==> config.mk <==
export PLATFORM = ihp-sg13g2
export DESIGN_NAME = vga_cfg_mb_flat
export DESIGN_NICKNAME = d
export VERILOG_FILES = /design/src/rtl/vga_pkg.sv /design/src/rtl/apb4_if.sv /design/src/rtl/vga_pclk_div.sv /design/src/rtl/vga_cfg_mb.sv /design/src/flat_wrapper.sv
export SDC_FILE = /design/constraint.sdc
export NUM_CORES = 1
export LEC_CHECK = 0
export ABC_AREA = 1
export BUFFER_PORTS_ARGS = -buffer_cell sg13g2_buf_2
export CAP_MARGIN = 20
export CORE_MARGIN = 20
export CORE_UTILIZATION = 50
export CTS_BUF_LIST = sg13g2_buf_2 sg13g2_buf_4 sg13g2_buf_8
export DETAILED_ROUTE_END_ITERATION = 8
export PLACE_DENSITY_LB_ADDON = 0.05
export SYNTH_ARGS = -nofsm -noshare
export SYNTH_HDL_FRONTEND = slang
export SYNTH_SLANG_ARGS = --single-unit
export TNS_END_PERCENT = 100
==> constraint.sdc <==
create_clock -name pclk -period 1.5 [get_ports pclk]
set_input_delay 0.075 -clock pclk [delete_from_list [all_inputs] [get_ports pclk]]
set_output_delay 0.075 -clock pclk [all_outputs]
set_load 0.1 [all_outputs]
==> src/rtl/vga_pkg.sv <==
// rtl/vga_pkg.sv - shared definitions for the VGA configuration register block
// Contents: register word offsets, STAT bit positions, parameter limits,
// and the CTRL field layout (vga_ctrl_t) driven onto ctrl_o.
package vga_pkg;

  localparam int FB_NUM_MIN    = 2;
  localparam int FB_NUM_MAX    = 8;
  localparam int DIV_WIDTH_MIN = 4;
  localparam int DIV_WIDTH_MAX = 16;

  // Word offsets (paddr[5:2])
  localparam logic [3:0] REG_CTRL   = 4'd0;
  localparam logic [3:0] REG_HVVL   = 4'd1;
  localparam logic [3:0] REG_HTIM   = 4'd2;
  localparam logic [3:0] REG_VTIM   = 4'd3;
  localparam logic [3:0] REG_STAT   = 4'd4;
  localparam logic [3:0] REG_FBCTRL = 4'd5;
  localparam logic [3:0] REG_UFLOW  = 4'd6;
  localparam logic [3:0] REG_FBBA0  = 4'd8;

  // STAT bit positions
  localparam int STAT_HIF     = 0;
  localparam int STAT_VIF     = 1;
  localparam int STAT_VBSIF   = 2;
  localparam int STAT_UIF     = 3;
  localparam int STAT_PEND    = 4;
  localparam int STAT_IDX_LSB = 5;

  // div is sized for the widest divider; bits above DIV_WIDTH stay zero
  typedef struct packed {
    logic [DIV_WIDTH_MAX-1:0] div;
    logic                     uie;
    logic [1:0]               mode;
    logic                     test;
    logic                     vspol;
    logic                     hspol;
    logic                     blpol;
    logic                     vbse;
    logic                     vbsie;
    logic                     vie;
    logic                     hie;
    logic                     en;
  } vga_ctrl_t;

endpackage

==> src/rtl/apb4_if.sv <==
// rtl/apb4_if.sv - APB4 bus bundle with master/slave modports
// Ports: pclk, presetn (sync active-low). Members: paddr, psel, penable,
// pwrite, pwdata, prdata, pready, pslverr.
interface apb4_if (
  input logic pclk,
  input logic presetn
);

  logic [31:0] paddr;
  logic        psel;
  logic        penable;
  logic        pwrite;
  logic [31:0] pwdata;
  logic [31:0] prdata;
  logic        pready;
  logic        pslverr;

  modport master (
    input  pclk, presetn, prdata, pready, pslverr,
    output paddr, psel, penable, pwrite, pwdata
  );

  modport slave (
    input  pclk, presetn, paddr, psel, penable, pwrite, pwdata,
    output prdata, pready, pslverr
  );

endinterface

==> src/rtl/vga_pclk_div.sv <==
// rtl/vga_pclk_div.sv - pixel clock enable divider
// Ports: clk, resetn (sync active-low), div (0 treated as 1),
// restart (forces count back to 0), pclk_en (high when count is 0).
module vga_pclk_div #(
  parameter int DIV_WIDTH = 8
) (
  input  logic                 clk,
  input  logic                 resetn,
  input  logic [DIV_WIDTH-1:0] div,
  input  logic                 restart,
  output logic                 pclk_en
);

  logic [DIV_WIDTH-1:0] cnt;
  logic [DIV_WIDTH-1:0] cnt_top;

  assign cnt_top = (div == '0) ? '0 : div - 1'b1;

  // >= rather than == so a count left above a smaller divisor still wraps
  always_ff @(posedge clk) begin
    if (!resetn) begin
      cnt <= '0;
    end else if (restart || (cnt >= cnt_top)) begin
      cnt <= '0;
    end else begin
      cnt <= cnt + 1'b1;
    end
  end

  assign pclk_en = (cnt == '0);

endmodule

==> src/rtl/vga_cfg_mb.sv <==
// rtl/vga_cfg_mb.sv - APB4 configuration/status registers for the VGA controller
// Ports: apb (apb4_if.slave, carries pclk/presetn), frame_start_i, horirq_i,
// verirq_i, vbsirq_i, uflow_i event pulses; ctrl_o, hvvl_o/htim_o/vtim_o
// shadowed timing, fbba_o/fb_idx_o framebuffer ring, pclk_en_o, irq_o.
// Optional feature: define VGA_CFG_UFLOW_EN for the underrun counter/flag.
module vga_cfg_mb
  import vga_pkg::*;
#(
  parameter int FB_NUM    = 2,
  parameter int DIV_WIDTH = 8
) (
  apb4_if.slave       apb,
  input  logic        frame_start_i,
  input  logic        horirq_i,
  input  logic        verirq_i,
  input  logic        vbsirq_i,
  input  logic        uflow_i,
  output vga_ctrl_t   ctrl_o,
  output logic [31:0] hvvl_o,
  output logic [23:0] htim_o,
  output logic [23:0] vtim_o,
  output logic [31:0] fbba_o,
  output logic [2:0]  fb_idx_o,
  output logic        pclk_en_o,
  output logic        irq_o
);

  localparam int FBN = (FB_NUM < FB_NUM_MIN) ? FB_NUM_MIN :
                       (FB_NUM > FB_NUM_MAX) ? FB_NUM_MAX : FB_NUM;
  localparam int DW  = (DIV_WIDTH < DIV_WIDTH_MIN) ? DIV_WIDTH_MIN :
                       (DIV_WIDTH > DIV_WIDTH_MAX) ? DIV_WIDTH_MAX : DIV_WIDTH;
  localparam logic [2:0] LAST_MAX = 3'(FBN - 1);
  localparam logic [3:0] FB_CNT   = 4'(FBN);

  logic clk, resetn;
  assign clk    = apb.pclk;
  assign resetn = apb.presetn;

  logic [3:0]  word;
  logic [31:0] wdata;
  logic        wr, rd;
  logic [2:0]  fb_sel;
  logic        fb_hit;

  assign word   = apb.paddr[5:2];
  assign wdata  = apb.pwdata;
  assign wr     = apb.psel & apb.penable & apb.pwrite;
  assign rd     = apb.psel & apb.penable & ~apb.pwrite;
  assign fb_sel = 3'(word - REG_FBBA0);
  assign fb_hit = (word >= REG_FBBA0) && ({1'b0, fb_sel} < FB_CNT);

  logic wr_ctrl, wr_hvvl, wr_htim, wr_vtim, wr_stat, wr_fbctrl, wr_uflow;
  assign wr_ctrl   = wr && (word == REG_CTRL);
  assign wr_hvvl   = wr && (word == REG_HVVL);
  assign wr_htim   = wr && (word == REG_HTIM);
  assign wr_vtim   = wr && (word == REG_VTIM);
  assign wr_stat   = wr && (word == REG_STAT);
  assign wr_fbctrl = wr && (word == REG_FBCTRL);
  assign wr_uflow  = wr && (word == REG_UFLOW);

  // ---------------- CTRL ----------------
  vga_ctrl_t ctrl_q, ctrl_wr;

  always_comb begin
    ctrl_wr               = '0;
    ctrl_wr.en            = wdata[0];
    ctrl_wr.hie           = wdata[1];
    ctrl_wr.vie           = wdata[2];
    ctrl_wr.vbsie         = wdata[3];
    ctrl_wr.vbse          = wdata[4];
    ctrl_wr.blpol         = wdata[5];
    ctrl_wr.hspol         = wdata[6];
    ctrl_wr.vspol         = wdata[7];
    ctrl_wr.test          = wdata[8];
    ctrl_wr.mode          = wdata[10:9];
    ctrl_wr.uie           = wdata[11];
    ctrl_wr.div[DW-1:0]   = wdata[16 +: DW];
  end

  always_ff @(posedge clk) begin
    if (!resetn)      ctrl_q <= '0;
    else if (wr_ctrl) ctrl_q <= ctrl_wr;
  end

  assign ctrl_o = ctrl_q;

  // ---------------- timing staging + shadow ----------------
  logic [31:0] hvvl_s;
  logic [23:0] htim_s, vtim_s;
  logic        pending;
  logic        copy;

  // While disabled the shadows simply follow staging one cycle late.
  assign copy = ~ctrl_q.en | (frame_start_i & pending);

  always_ff @(posedge clk) begin
    if (!resetn) begin
      hvvl_s  <= '0;
      htim_s  <= '0;
      vtim_s  <= '0;
      hvvl_o  <= '0;
      htim_o  <= '0;
      vtim_o  <= '0;
      pending <= 1'b0;
    end else begin
      // Copy takes pre-write staging; a coincident write keeps pending set
      if (copy) begin
        hvvl_o <= hvvl_s;
        htim_o <= htim_s;
        vtim_o <= vtim_s;
      end
      if (wr_hvvl) hvvl_s <= wdata;
      if (wr_htim) htim_s <= wdata[23:0];
      if (wr_vtim) vtim_s <= wdata[23:0];
      if (wr_hvvl | wr_htim | wr_vtim) pending <= 1'b1;
      else if (copy)                   pending <= 1'b0;
    end
  end

  // ---------------- underrun counter (optional) ----------------
  logic [15:0] ucnt;
  logic        uflow_ev;
  logic        uie_ev;

`ifdef VGA_CFG_UFLOW_EN
  always_ff @(posedge clk) begin
    if (!resetn) begin
      ucnt <= '0;
    end else if (wr_uflow) begin
      ucnt <= {15'd0, uflow_i};
    end else if (uflow_i && (ucnt != 16'hFFFF)) begin
      ucnt <= ucnt + 16'd1;
    end
  end
  assign uflow_ev = uflow_i;
  assign uie_ev   = ctrl_q.uie;
`else
  assign ucnt     = '0;
  assign uflow_ev = 1'b0;
  assign uie_ev   = 1'b0;
  logic unused_uflow;
  assign unused_uflow = uflow_i ^ wr_uflow;
`endif

  // ---------------- STAT flags / irq ----------------
  logic [3:0] flags, flag_set, flag_clr, flag_ie;

  assign flag_set = {uflow_ev, vbsirq_i, verirq_i, horirq_i};
  assign flag_clr = wr_stat ? wdata[3:0] : 4'd0;
  assign flag_ie  = {uie_ev, ctrl_q.vbsie, ctrl_q.vie, ctrl_q.hie};

  // Set is OR'd in after the clear so a coincident event wins
  always_ff @(posedge clk) begin
    if (!resetn) flags <= '0;
    else         flags <= (flags & ~flag_clr) | flag_set;
  end

  assign irq_o = |(flags & flag_ie);

  // ---------------- framebuffer ring ----------------
  logic [2:0]  last, cur;
  logic [31:2] fbba [FB_NUM_MAX];

  always_ff @(posedge clk) begin
    if (!resetn) begin
      last <= '0;
      cur  <= '0;
    end else if (wr_fbctrl) begin
      last <= (wdata[2:0] > LAST_MAX) ? LAST_MAX : wdata[2:0];
      cur  <= '0;
    end else if (vbsirq_i && ctrl_q.vbse) begin
      cur  <= (cur == last) ? 3'd0 : cur + 3'd1;
    end
  end

  always_ff @(posedge clk) begin
    if (!resetn) begin
      for (int i = 0; i < FB_NUM_MAX; i++) fbba[i] <= '0;
    end else if (wr && fb_hit) begin
      fbba[fb_sel] <= wdata[31:2];
    end
  end

  assign fbba_o   = {fbba[cur], 2'b00};
  assign fb_idx_o = cur;

  // ---------------- pixel clock divider ----------------
  vga_pclk_div #(
    .DIV_WIDTH (DW)
  ) u_pclk_div (
    .clk     (clk),
    .resetn  (resetn),
    .div     (ctrl_q.div[DW-1:0]),
    .restart (wr_ctrl),
    .pclk_en (pclk_en_o)
  );

  // ---------------- read mux ----------------
  logic [31:0] stat_word;
  logic [31:0] prdata_r;

  always_comb begin
    stat_word                             = '0;
    stat_word[STAT_HIF]                   = flags[0];
    stat_word[STAT_VIF]                   = flags[1];
    stat_word[STAT_VBSIF]                 = flags[2];
    stat_word[STAT_UIF]                   = flags[3];
    stat_word[STAT_PEND]                  = pending;
    stat_word[STAT_IDX_LSB +: 3]          = cur;
  end

  always_comb begin
    prdata_r = '0;
    if (rd) begin
      case (word)
        REG_CTRL:   prdata_r = {ctrl_q.div, 4'd0, ctrl_q.uie, ctrl_q.mode, ctrl_q.test,
                                ctrl_q.vspol, ctrl_q.hspol, ctrl_q.blpol, ctrl_q.vbse,
                                ctrl_q.vbsie, ctrl_q.vie, ctrl_q.hie, ctrl_q.en};
        REG_HVVL:   prdata_r = hvvl_s;
        REG_HTIM:   prdata_r = {8'd0, htim_s};
        REG_VTIM:   prdata_r = {8'd0, vtim_s};
        REG_STAT:   prdata_r = stat_word;
        REG_FBCTRL: prdata_r = {21'd0, cur, 5'd0, last};
        REG_UFLOW:  prdata_r = {16'd0, ucnt};
        default:    prdata_r = fb_hit ? {fbba[fb_sel], 2'b00} : 32'd0;
      endcase
    end
  end

  assign apb.prdata  = prdata_r;
  assign apb.pready  = 1'b1;
  assign apb.pslverr = 1'b0;

  logic unused;
  assign unused = ^{apb.paddr[31:6], apb.paddr[1:0], apb.pwdata};

endmodule

==> src/flat_wrapper.sv <==
// flat-port wrapper written by rule: the top's interface ports become plain ports
module vga_cfg_mb_flat import vga_pkg::*;
#(
  parameter int FB_NUM    = 2,
  parameter int DIV_WIDTH = 8
)
  (frame_start_i, horirq_i, verirq_i, vbsirq_i, uflow_i, ctrl_o, hvvl_o, htim_o, vtim_o, fbba_o, fb_idx_o, pclk_en_o, irq_o, pclk, presetn, apb_paddr, apb_psel, apb_penable, apb_pwrite, apb_pwdata, apb_prdata, apb_pready, apb_pslverr);
  apb4_if apb_i (.pclk(pclk), .presetn(presetn));
  input  logic frame_start_i;
  input  logic horirq_i;
  input  logic verirq_i;
  input  logic vbsirq_i;
  input  logic uflow_i;
  output vga_ctrl_t ctrl_o;
  output logic [31:0] hvvl_o;
  output logic [23:0] htim_o;
  output logic [23:0] vtim_o;
  output logic [31:0] fbba_o;
  output logic [2:0] fb_idx_o;
  output logic pclk_en_o;
  output logic irq_o;
  input wire logic pclk;
  input wire logic presetn;
  input wire logic [$bits(apb_i.paddr)-1:0] apb_paddr;
  input wire logic [$bits(apb_i.psel)-1:0] apb_psel;
  input wire logic [$bits(apb_i.penable)-1:0] apb_penable;
  input wire logic [$bits(apb_i.pwrite)-1:0] apb_pwrite;
  input wire logic [$bits(apb_i.pwdata)-1:0] apb_pwdata;
  output wire logic [$bits(apb_i.prdata)-1:0] apb_prdata;
  output wire logic [$bits(apb_i.pready)-1:0] apb_pready;
  output wire logic [$bits(apb_i.pslverr)-1:0] apb_pslverr;
  assign apb_i.paddr = apb_paddr;
  assign apb_i.psel = apb_psel;
  assign apb_i.penable = apb_penable;
  assign apb_i.pwrite = apb_pwrite;
  assign apb_i.pwdata = apb_pwdata;
  assign apb_prdata = apb_i.prdata;
  assign apb_pready = apb_i.pready;
  assign apb_pslverr = apb_i.pslverr;
  vga_cfg_mb #(.FB_NUM(FB_NUM), .DIV_WIDTH(DIV_WIDTH)) u_core (.apb(apb_i), .frame_start_i(frame_start_i), .horirq_i(horirq_i), .verirq_i(verirq_i), .vbsirq_i(vbsirq_i), .uflow_i(uflow_i), .ctrl_o(ctrl_o), .hvvl_o(hvvl_o), .htim_o(htim_o), .vtim_o(vtim_o), .fbba_o(fbba_o), .fb_idx_o(fb_idx_o), .pclk_en_o(pclk_en_o), .irq_o(irq_o));
endmodule
==> flow_summary.toml, run 1 <==
[setup_path]
r2r_end = "u_core.u_pclk_div.cnt[0]$_SDFF_PP0_"
cp_max_fo = 8
reg2reg_slack_ps = 160
worst_setup_path_end_kind = "primary output"
r2r-start = "u_core.ctrl_o[13]$_SDFFE_PN0P_"
critPathRequiredTime_ps = 1420
start_kind = "primary input"
slowest_delay_ps = 230
path_cells = "buf_2, nor2_1, nand3_1, inv_2, buf_4, a22oi_1, and2_1, a21oi_1, buf_16"
crit_start = "apb_paddr[2]"
reg2reg_depth = 11
crit_type = "primary input to primary output"
cp.arrival_ps = 1390
setup.worst_path.end = "apb_prdata[11]"
slowest_stage = "a21oi_1"

[logic_synthesis]
synth.avg_cell_area_um2 = 15.8
yosysSeqAreaShare_pct = 57.1
syn_inst = 1410
yosys_warnings = 1
synth_area_um2 = 22300
synth.distinct_cells = 26
ys_ff_latch = 260

[routing]
via_count = 11200
avgViaCountPerCell = 5.55
wl_metal4_um = 1570
drtIter0Drc = 636
drc = 0
post_drt_wl_per_cell_um = 27.6
wl_metal2_um = 27600
dr_wl_metal3_um = 26400
ant_nets = 0
drtPass1Iterations = 5
routed_wl_um = 55700

[global_route]
grtUsageTotal_pct = 11.4
grt_pass1_vias = 11500
grt_max_degree = 9
gr-total-overflow = 0
antenna_found_initial = 0
grt_pass1_wl_um = 82100

[clocking]
cts_buffers = 42
clock_path_buffers = 3
cts.sinks = 260
clk_latency_ps = 280
cts_tree = "done"
ctsRootBufferMaster = "buf_8"
cts_max_level = 3
clk_pin_slew_ps = 30

[power_and_ir_drop]
peakVddDrop_uv = 6670
p_per_area_nw_per_um2 = 492
p_leak_nw = 1090

[floorplanning]
start_util_pct = 50.9
taps = 0
rows = 55
ios = 253
die_area_um2 = 63100
die_x_um = 251
die_height_um = 251
core_um2 = 43800

[final_layout]
n_fill_cell = 2235
fin_nets = 2086
regArea_um2 = 12700
antennaDiodeCount = 0
final_cell_mix = "o21ai_1 (298), tiehi (261), dfrbpq_1 (259)"
synthToLayoutAreaGrowth_pct = 30.8
fin_area_um2 = 29200
instances_no_fill = 2018
drive_gt1_share_pct = 15.9
final_common_cell = "o21ai_1"
multi_input_area_um2 = 7720

[timing]
final.min_clock_period_ps = 1470
finalSetupTns_ps = 0
setup_slack_ps = 32.9
clock-skew-final_ps = 4.91
hold_viol = 0
timing.slew.headroom_pct = 86.9
setup_viol = 0
fmax_mhz = 682
rsz0062_at_grt = "true"
drv_fanout = 0
worst_pin_slew_ps = 327
finalMaxSlewViolations = 0
fin_crit_sh_pct = 97.8

[hold_path]
min_path_type = "primary input to register"

[flow_run]
cap_violations = 0

[placed_design]
gp_congestion = 0.542
placedCellCount = 1955
place_area_um2 = 27700
post-place-ws_ps = 112
io_buffer_count = 211
dpl.hpwl_um = 45600

[status]
status = "finished clean"
-- through the flow --
step / power (mW) / hold WS [ps] / util, %
after floorplan: 9.98 / 180 / -
after global placement: 10.2 / 251 / 63.3
after detailed placement: 10.2 / 252 / 63.3
after CTS: 14.4 / 11.3 / 66.4
after global routing: 14.7 / 14.2 / 66.6
final: 14.4 / 31.6 / 66.6
-- cells in the mapped netlist --
cell	count	area share [%]
nor3_2	1	0.073
buf_2	22	0.89
dfrbpq_1	260	57
buf_1	88	2.9
tiehi	1	0.033
tielo	1	0.033
inv_2	4	0.13
nand3b_1	2	0.11
nor2b_1	10	0.41
nor2_2	3	0.15
and2_1	9	0.37
xnor2_1	8	0.52
buf_4	3	0.20
nand2_2	3	0.15
nor2_1	65	2.1
a21oi_1	241	9.8
a221oi_1	18	1.2
o21ai_1	298	12
nand2_1	114	3.7
nor3_1	10	0.41
nand4_1	4	0.20
inv_1	177	4.3
nand2b_1	10	0.41
nor4_1	1	0.049
a22oi_1	49	2.4
nand3_1	8	0.33
-- how the worst min path moves through the flow --
stage	startpoint	endpoint	slack, ps	cells past startpoint
final	apb_pwdata[13]	u_core.fbba[0][11]$_SDFFCE_PN0P_	30	3
after floorplan	horirq_i	u_core.flags[0]$_SDFF_PN0_	180	2
after global routing	apb_pwdata[12]	u_core.vtim_s[12]$_SDFFE_PN0P_	10	3
after global placement	horirq_i	u_core.flags[0]$_SDFF_PN0_	250	3
after detailed placement	verirq_i	u_core.flags[1]$_SDFF_PN0_	250	3
after CTS	apb_pwdata[12]	u_core.htim_s[12]$_SDFFE_PN0P_	10	3
-- area by class of cell --
cell class / instances / area share (%)
tie cells: 272 / 6.77
inverters: 181 / 3.41
clock buffers: 49 / 3.96
multi-input cells: 854 / 26.5
repair buffers: 401 / 15.7
clock inverters: 1 / 0.0373
flip-flops and latches: 260 / 43.7
-- flip-flops by register name, summed over array words and instances, names as in the netlist, 4 cells and up, named ones only --
name,count
u_core.u_pclk_div.cnt,8
u_core.vtim_s,24
u_core.hvvl_s,32
u_core.ctrl_o,20
u_core.hvvl_o,32
u_core.flags,4
u_core.htim_s,24
u_core.vtim_o,24
u_core.htim_o,24
u_core.fbba,60
-- critical path: cells and delay by family --
kind	cells	cell delay (ps)
buf+inv	4	590
simple gates	3	420
compound gates	2	300
-- report_power, final --
part,internal (mW),total (mW),switching (mW)
combinational,0.153,0.676,0.523
clock,2.41,4.23,1.82
sequential,9.44,9.46,0.0207
total,12.0,14.4,2.36
-- repair_timing --
| item | 4_1_cts | 5_1_grt |
|---|---|---|
| hold endpoints to repair | 17 | 0 |
| setup endpoints to repair | 23 | 25 |
| setup buffers | 0 | 2 |
| pin swaps | 0 | 2 |
| resized for setup | 1 | 17 |
| hold buffers | 11 | 0 |
-- per-layer routing --
layer | up-vias | GRT usage [%] | share of wire [%]
Metal1 | 5917 | - | -
Metal4 | 4 | 0.0973 | 2.8
Metal3 | 241 | 19.8 | 47
Metal5 | - | 0 | 0.063
Metal2 | 5047 | 26.3 | 50
-- logic make-up (layout without fill, tap and decap cells) --
group | Yosys count | after routing | synth area share [%]
buffers and inverters | 294 | 632 | 8.40
DFF | 260 | 260 | 57.1
and+or+nand+nor | 240 | 240 | 8.46
AOI/OAI and AO/OA | 606 | 606 | 25.5
xor gates and xnor gates | 8 | 8 | 0.520
other | 2 | 272 | 0.0651
No activity file was read; power rests on OpenSTA's default activity.
==> run 2, diff against run 1 <==
- SLEW_MARGIN: default -> 30
- clock period: 1.5 -> 1.7 ns (I/O delays scaled with it)
==> flow_summary.toml, run 2 (synthesis results as in run 1) <==
[floorplanning]
ios = 253
core_um2 = 43800
start_util_pct = 50.9
rows = 55
taps = 0
die_height_um = 251
die_area_um2 = 63100
die_x_um = 251

[placed_design]
dpl.hpwl_um = 44600
place_area_um2 = 27600
io_buffer_count = 211
gp_congestion = 0.526

[timing]
rsz0062_at_grt = "false"
drv_fanout = 0
clock-skew-final_ps = 9.96
worst_pin_slew_ps = 498
final.min_clock_period_ps = 1490
finalSetupTns_ps = 0
timing.slew.headroom_pct = 80.1
finalMaxSlewViolations = 0
fin_crit_sh_pct = 87.8
fmax_mhz = 670
setup_viol = 0
hold_viol = 0

[final_layout]
multi_input_area_um2 = 7700
top_register = "u_core.fbba"
synthToLayoutAreaGrowth_pct = 29.7
largest_reg_flops = 60
regArea_um2 = 12700
final_common_cell = "o21ai_1"
fin_area_um2 = 28900
postLayoutCoreUtil_pct = 66.1
reg_top3 = "u_core.fbba (60), u_core.hvvl_o (32), u_core.hvvl_s (32)"
n_fill_cell = 2231
final_cell_mix = "o21ai_1 (298), tiehi (261), dfrbpq_1 (260)"
fin_nets = 2071
antennaDiodeCount = 0
drive_gt1_share_pct = 15.4

[routing]
drtPass1Iterations = 5
dr_wl_metal3_um = 26200
drtIter0Drc = 672
ant_nets = 0
post_drt_wl_per_cell_um = 27.4
via_count = 11200
drc = 0
wl_metal2_um = 26800
routed_wl_um = 54900
wl_metal4_um = 1870
avgViaCountPerCell = 5.59

[clocking]
cts_tree = "done"
cts_max_level = 3
ctsRootBufferMaster = "buf_8"
cts.sinks = 260
clock_path_buffers = 3
clk_pin_slew_ps = 40
clk_latency_ps = 290
cts_buffers = 42

[global_route]
gr-total-overflow = 0
grtUsageTotal_pct = 11.3
grt_pass1_vias = 11400
antenna_found_initial = 0
grt_max_degree = 9
grt_pass1_wl_um = 80900

[hold_path]
hp-start = "apb_pwdata[31]"
hold_path_depth = 3
min_path_type = "primary input to register"

[setup_path]
cp_max_fo = 8
worst_setup_path_end_kind = "primary output"
start_kind = "register"
slowest_stage = "buf_2"
cp.arrival_ps = 1410
reg2reg_depth = 11
critPathRequiredTime_ps = 1620
worst-path-stages = 6
path_buf_inv = 4
crit_type = "register to primary output"
slowest_delay_ps = 250
r2r-start = "u_core.ctrl_o[13]$_SDFFE_PN0P_"
path_cells = "inv_1, buf_2, buf_1, o21ai_1, a21oi_1, buf_2"
crit_top_cell = "buf_2"
crit_family = "buffers and inverters"

[power_and_ir_drop]
p_leak_nw = 1110
switching_power_mw = 2.08
netSwitchingFraction_pct = 16.4
clock_power_share_pct = 29.5
combPwrFrac_pct = 4.6
p_per_area_nw_per_um2 = 438
p_seq_share_pct = 65.9
cell_internal_pwr_mw = 10.6
peakVddDrop_uv = 11900

[status]
status = "finished clean"

[flow_run]
cap_violations = 0
-- run 2: layer usage --
metal	share of wire (%)	vias up	global-route usage [%]
Metal5	0.082	-	0
Metal4	3.4	8	0.153
Metal3	48	268	19.4
Metal2	49	5027	26.2
Metal1	-	5895	-
-- run 2: path summary, 6_finish.rpt --
check / endpoint / slack, ps
setup / recovery: fbba_o[28] / 210
hold / removal: u_core.fbba[0][29]$_SDFFCE_PN0P_ / 30
setup reg to reg: u_core.u_pclk_div.cnt[3]$_SDFF_PP0_ / 360
hold reg to reg: u_core.fbba[0][17]$_SDFFCE_PN0P_ / 290
-- run 2: timing repair --
| item | in CTS | in global routing |
|---|---|---|
| hold buffers | 9 | 1 |
| setup buffers | 0 | 0 |
| hold endpoints to repair | 13 | 1 |
| endpoints found under the setup margin | 0 | 1 |
| resized for setup | 0 | 1 |
-- run 2: power by group through the flow --
stage	Clock (mW)	Combinational, mW	Sequential (mW)
after floorplan	0	0.321	8.48
after global placement	0	0.546	8.43
after detailed placement	0	0.553	8.43
after CTS	3.73	0.568	8.34
after global routing	3.97	0.642	8.34
final	3.73	0.585	8.34
-- run 2: tightest hold or removal path, cell delays in order --
cell     delay (ps)
buf_2            80
inv_1            50
o21ai_1          60
-- run 2: final cells by class --
| type | instances | area share, % |
|---|---|---|
| tie | 272 | 6.82 |
| clock inverter | 1 | 0.0376 |
| timing repair buffer | 386 | 15.1 |
| inverter | 181 | 3.43 |
| multi-input combinational | 854 | 26.6 |
| clock buffer | 49 | 3.99 |
| sequential | 260 | 44.0 |
-- run 2: metrics by stage --
step | instances | total power, mW | setup WS (ps) | hold slack, ps
floorplan | 1680 | 8.81 | 173 | 190
global placement | 1943 | 8.97 | 248 | 266
detailed placement | 1943 | 8.98 | 234 | 272
CTS | 2002 | 12.6 | 74.6 | 5.28
global route | 2003 | 13.0 | 73.8 | 4.92
finish | 2003 | 12.7 | 208 | 26.8
==> run 3, diff against run 2 <==
- CTS_BUF_LIST: sg13g2_buf_2 sg13g2_buf_4 sg13g2_buf_8 -> default
- CTS_CLUSTER_DIAMETER: default -> 80
- PLACE_DENSITY: default -> 0.78
- PLACE_DENSITY_LB_ADDON: 0.05 -> default
==> flow_summary.toml, run 3 (synthesis results as in run 1) <==
[timing]
setup_viol = 0
clock-skew-final_ps = 6.86
finalMaxSlewViolations = 0
hold_viol = 0
final.min_clock_period_ps = 1560
rsz0062_at_grt = "false"
finalSetupTns_ps = 0
fin_crit_sh_pct = 91.7
drv_fanout = 0
worst_pin_slew_ps = 381
timing.slew.headroom_pct = 84.8
setup_slack_ps = 141
fmax_mhz = 641

[global_route]
antenna_found_initial = 0
grt_pass1_vias = 11600
top_usage_layer = "Metal2"
grt_pass1_wl_um = 83500
grt_max_degree = 9
grtUsageTotal_pct = 11.5
gr-total-overflow = 0
grtUsagemetal2_pct = 27.5
use_metal4_pct = 0.306
metal3_usage_pct = 19.1

[routing]
drc = 0
drtIter0Drc = 869
routed_wl_um = 56200
post_drt_wl_per_cell_um = 27.9
avgViaCountPerCell = 5.78
drtPass1Iterations = 5
ant_nets = 0
via_count = 11600

[floorplanning]
die_area_um2 = 63100
die_x_um = 251
rows = 55
die_height_um = 251
start_util_pct = 50.9
taps = 0
ios = 253
core_um2 = 43800

[clocking]
cts_buffers = 42
post_cts_resized = 0
clk_pin_slew_ps = 20
cts_tree = "done"
cts.sinks = 260
ctsRootBufferMaster = "buf_8"
clock_path_buffers = 3
clk_latency_ps = 310
cts_max_level = 3

[setup_path]
reg2reg_slack_ps = 310
cp_max_fo = 8
reg2reg_depth = 11
critPathRequiredTime_ps = 1620
worst_setup_path_end_kind = "primary output"
r2r_end = "u_core.u_pclk_div.cnt[0]$_SDFF_PP0_"
cp.arrival_ps = 1470
crit_type = "register to primary output"
r2r-start = "u_core.ctrl_o[12]$_SDFFE_PN0P_"
start_kind = "register"

[final_layout]
drive_gt1_share_pct = 14.7
synthToLayoutAreaGrowth_pct = 33.9
largest_reg_flops = 60
final_cell_mix = "o21ai_1 (298), tiehi (261), dfrbpq_1 (260)"
fin_nets = 2080
antennaDiodeCount = 0
n_fill_cell = 2019
final_common_cell = "o21ai_1"
reg_top3 = "u_core.fbba (60), u_core.hvvl_o (32), u_core.hvvl_s (32)"
top_register = "u_core.fbba"

[hold_path]
min_path_type = "primary input to register"
hold_end = "u_core.vtim_s[8]$_SDFFE_PN0P_"
hold_path_depth = 3
hp-start = "apb_pwdata[8]"

[placed_design]
dpl.hpwl_um = 44800
gp_congestion = 0.540
post-place-ws_ps = 202
io_buffer_count = 211

[power_and_ir_drop]
p_seq_share_pct = 57.0
peakVddDrop_uv = 14300
netSwitchingFraction_pct = 16.3
p_leak_nw = 1100
clock_power_share_pct = 38.9
combPwrFrac_pct = 4.1
cell_internal_pwr_mw = 12.3
switching_power_mw = 2.38
p_per_area_nw_per_um2 = 491

[status]
status = "finished clean"

[flow_run]
cap_violations = 0
[run 3: cell types whose count changed in the layout (fill, tap and decap cells not counted), sizes merged]
cell         change
inv              +2
buf              -1
dlygate4sd3     +10
[run 3: what timing repair did]
item                                   4_1_cts  5_1_grt
hold buffers                                20        0
setup buffers                                0        0
endpoints found under the hold margin       39        0
setup endpoints to repair                    0        0
[run 3: how the worst max path moves through the flow]
stage                       startpoint        endpoint  slack, ps  cells after the start
final                         register      fbba_o[16]        140                      6
after global routing          register      fbba_o[16]         10                      6
after CTS                     register      fbba_o[19]        150                      6
after detailed placement  apb_paddr[2]   apb_prdata[9]        200                     10
after global placement    apb_paddr[2]   apb_prdata[8]        220                     10
after floorplan           apb_paddr[5]  apb_prdata[21]        170                      9
[run 3: worst max-delay path, stage by stage (launching register included)]
cell and delay [ps]:
dfrbpq_1 170, nor2_1 110, buf_1 190, buf_1 210, o21ai_1 100, a21oi_1 140
buf_2 260
[run 3: power groups by stage]
stage,logic (mW),registers [mW],clock network (mW)
after floorplan,0.321,8.48,0
after global placement,0.537,8.43,0
after CTS,0.581,8.36,5.70
after global routing,0.656,8.36,5.94
after detailed placement,0.548,8.43,0
final,0.601,8.36,5.70
[run 3: layout make-up]
class / count / area [um^2] / share of cell area (%)
Tie cell: 272 / 1970 / 6.60
Inverter: 181 / 992 / 3.32
Clock inverter: 3 / 18.1 / 0.0607
Timing Repair Buffer: 395 / 4440 / 14.9
Clock buffer: 49 / 2030 / 6.78
Multi-Input combinational cell: 854 / 7700 / 25.8
Sequential cell: 260 / 12700 / 42.6
[run 3: stage by stage]
stage	cell area, um^2	util (%)	power (mW)	hold slack [ps]	cells
floorplan	24300	-	8.81	190	1680
global placement	27500	62.8	8.97	266	1942
detailed placement	27500	62.8	8.98	268	1942
CTS	29900	68.2	14.6	0.0914	2014
global route	29900	68.2	15.0	0.253	2014
finish	29900	68.2	14.7	16.9	2014
[run 3: routing by layer]
metal	wire length (um)	share of wire [%]
Metal4	2890	5.1
Metal2	27500	49
Metal3	25800	46
Metal5	44	0.078
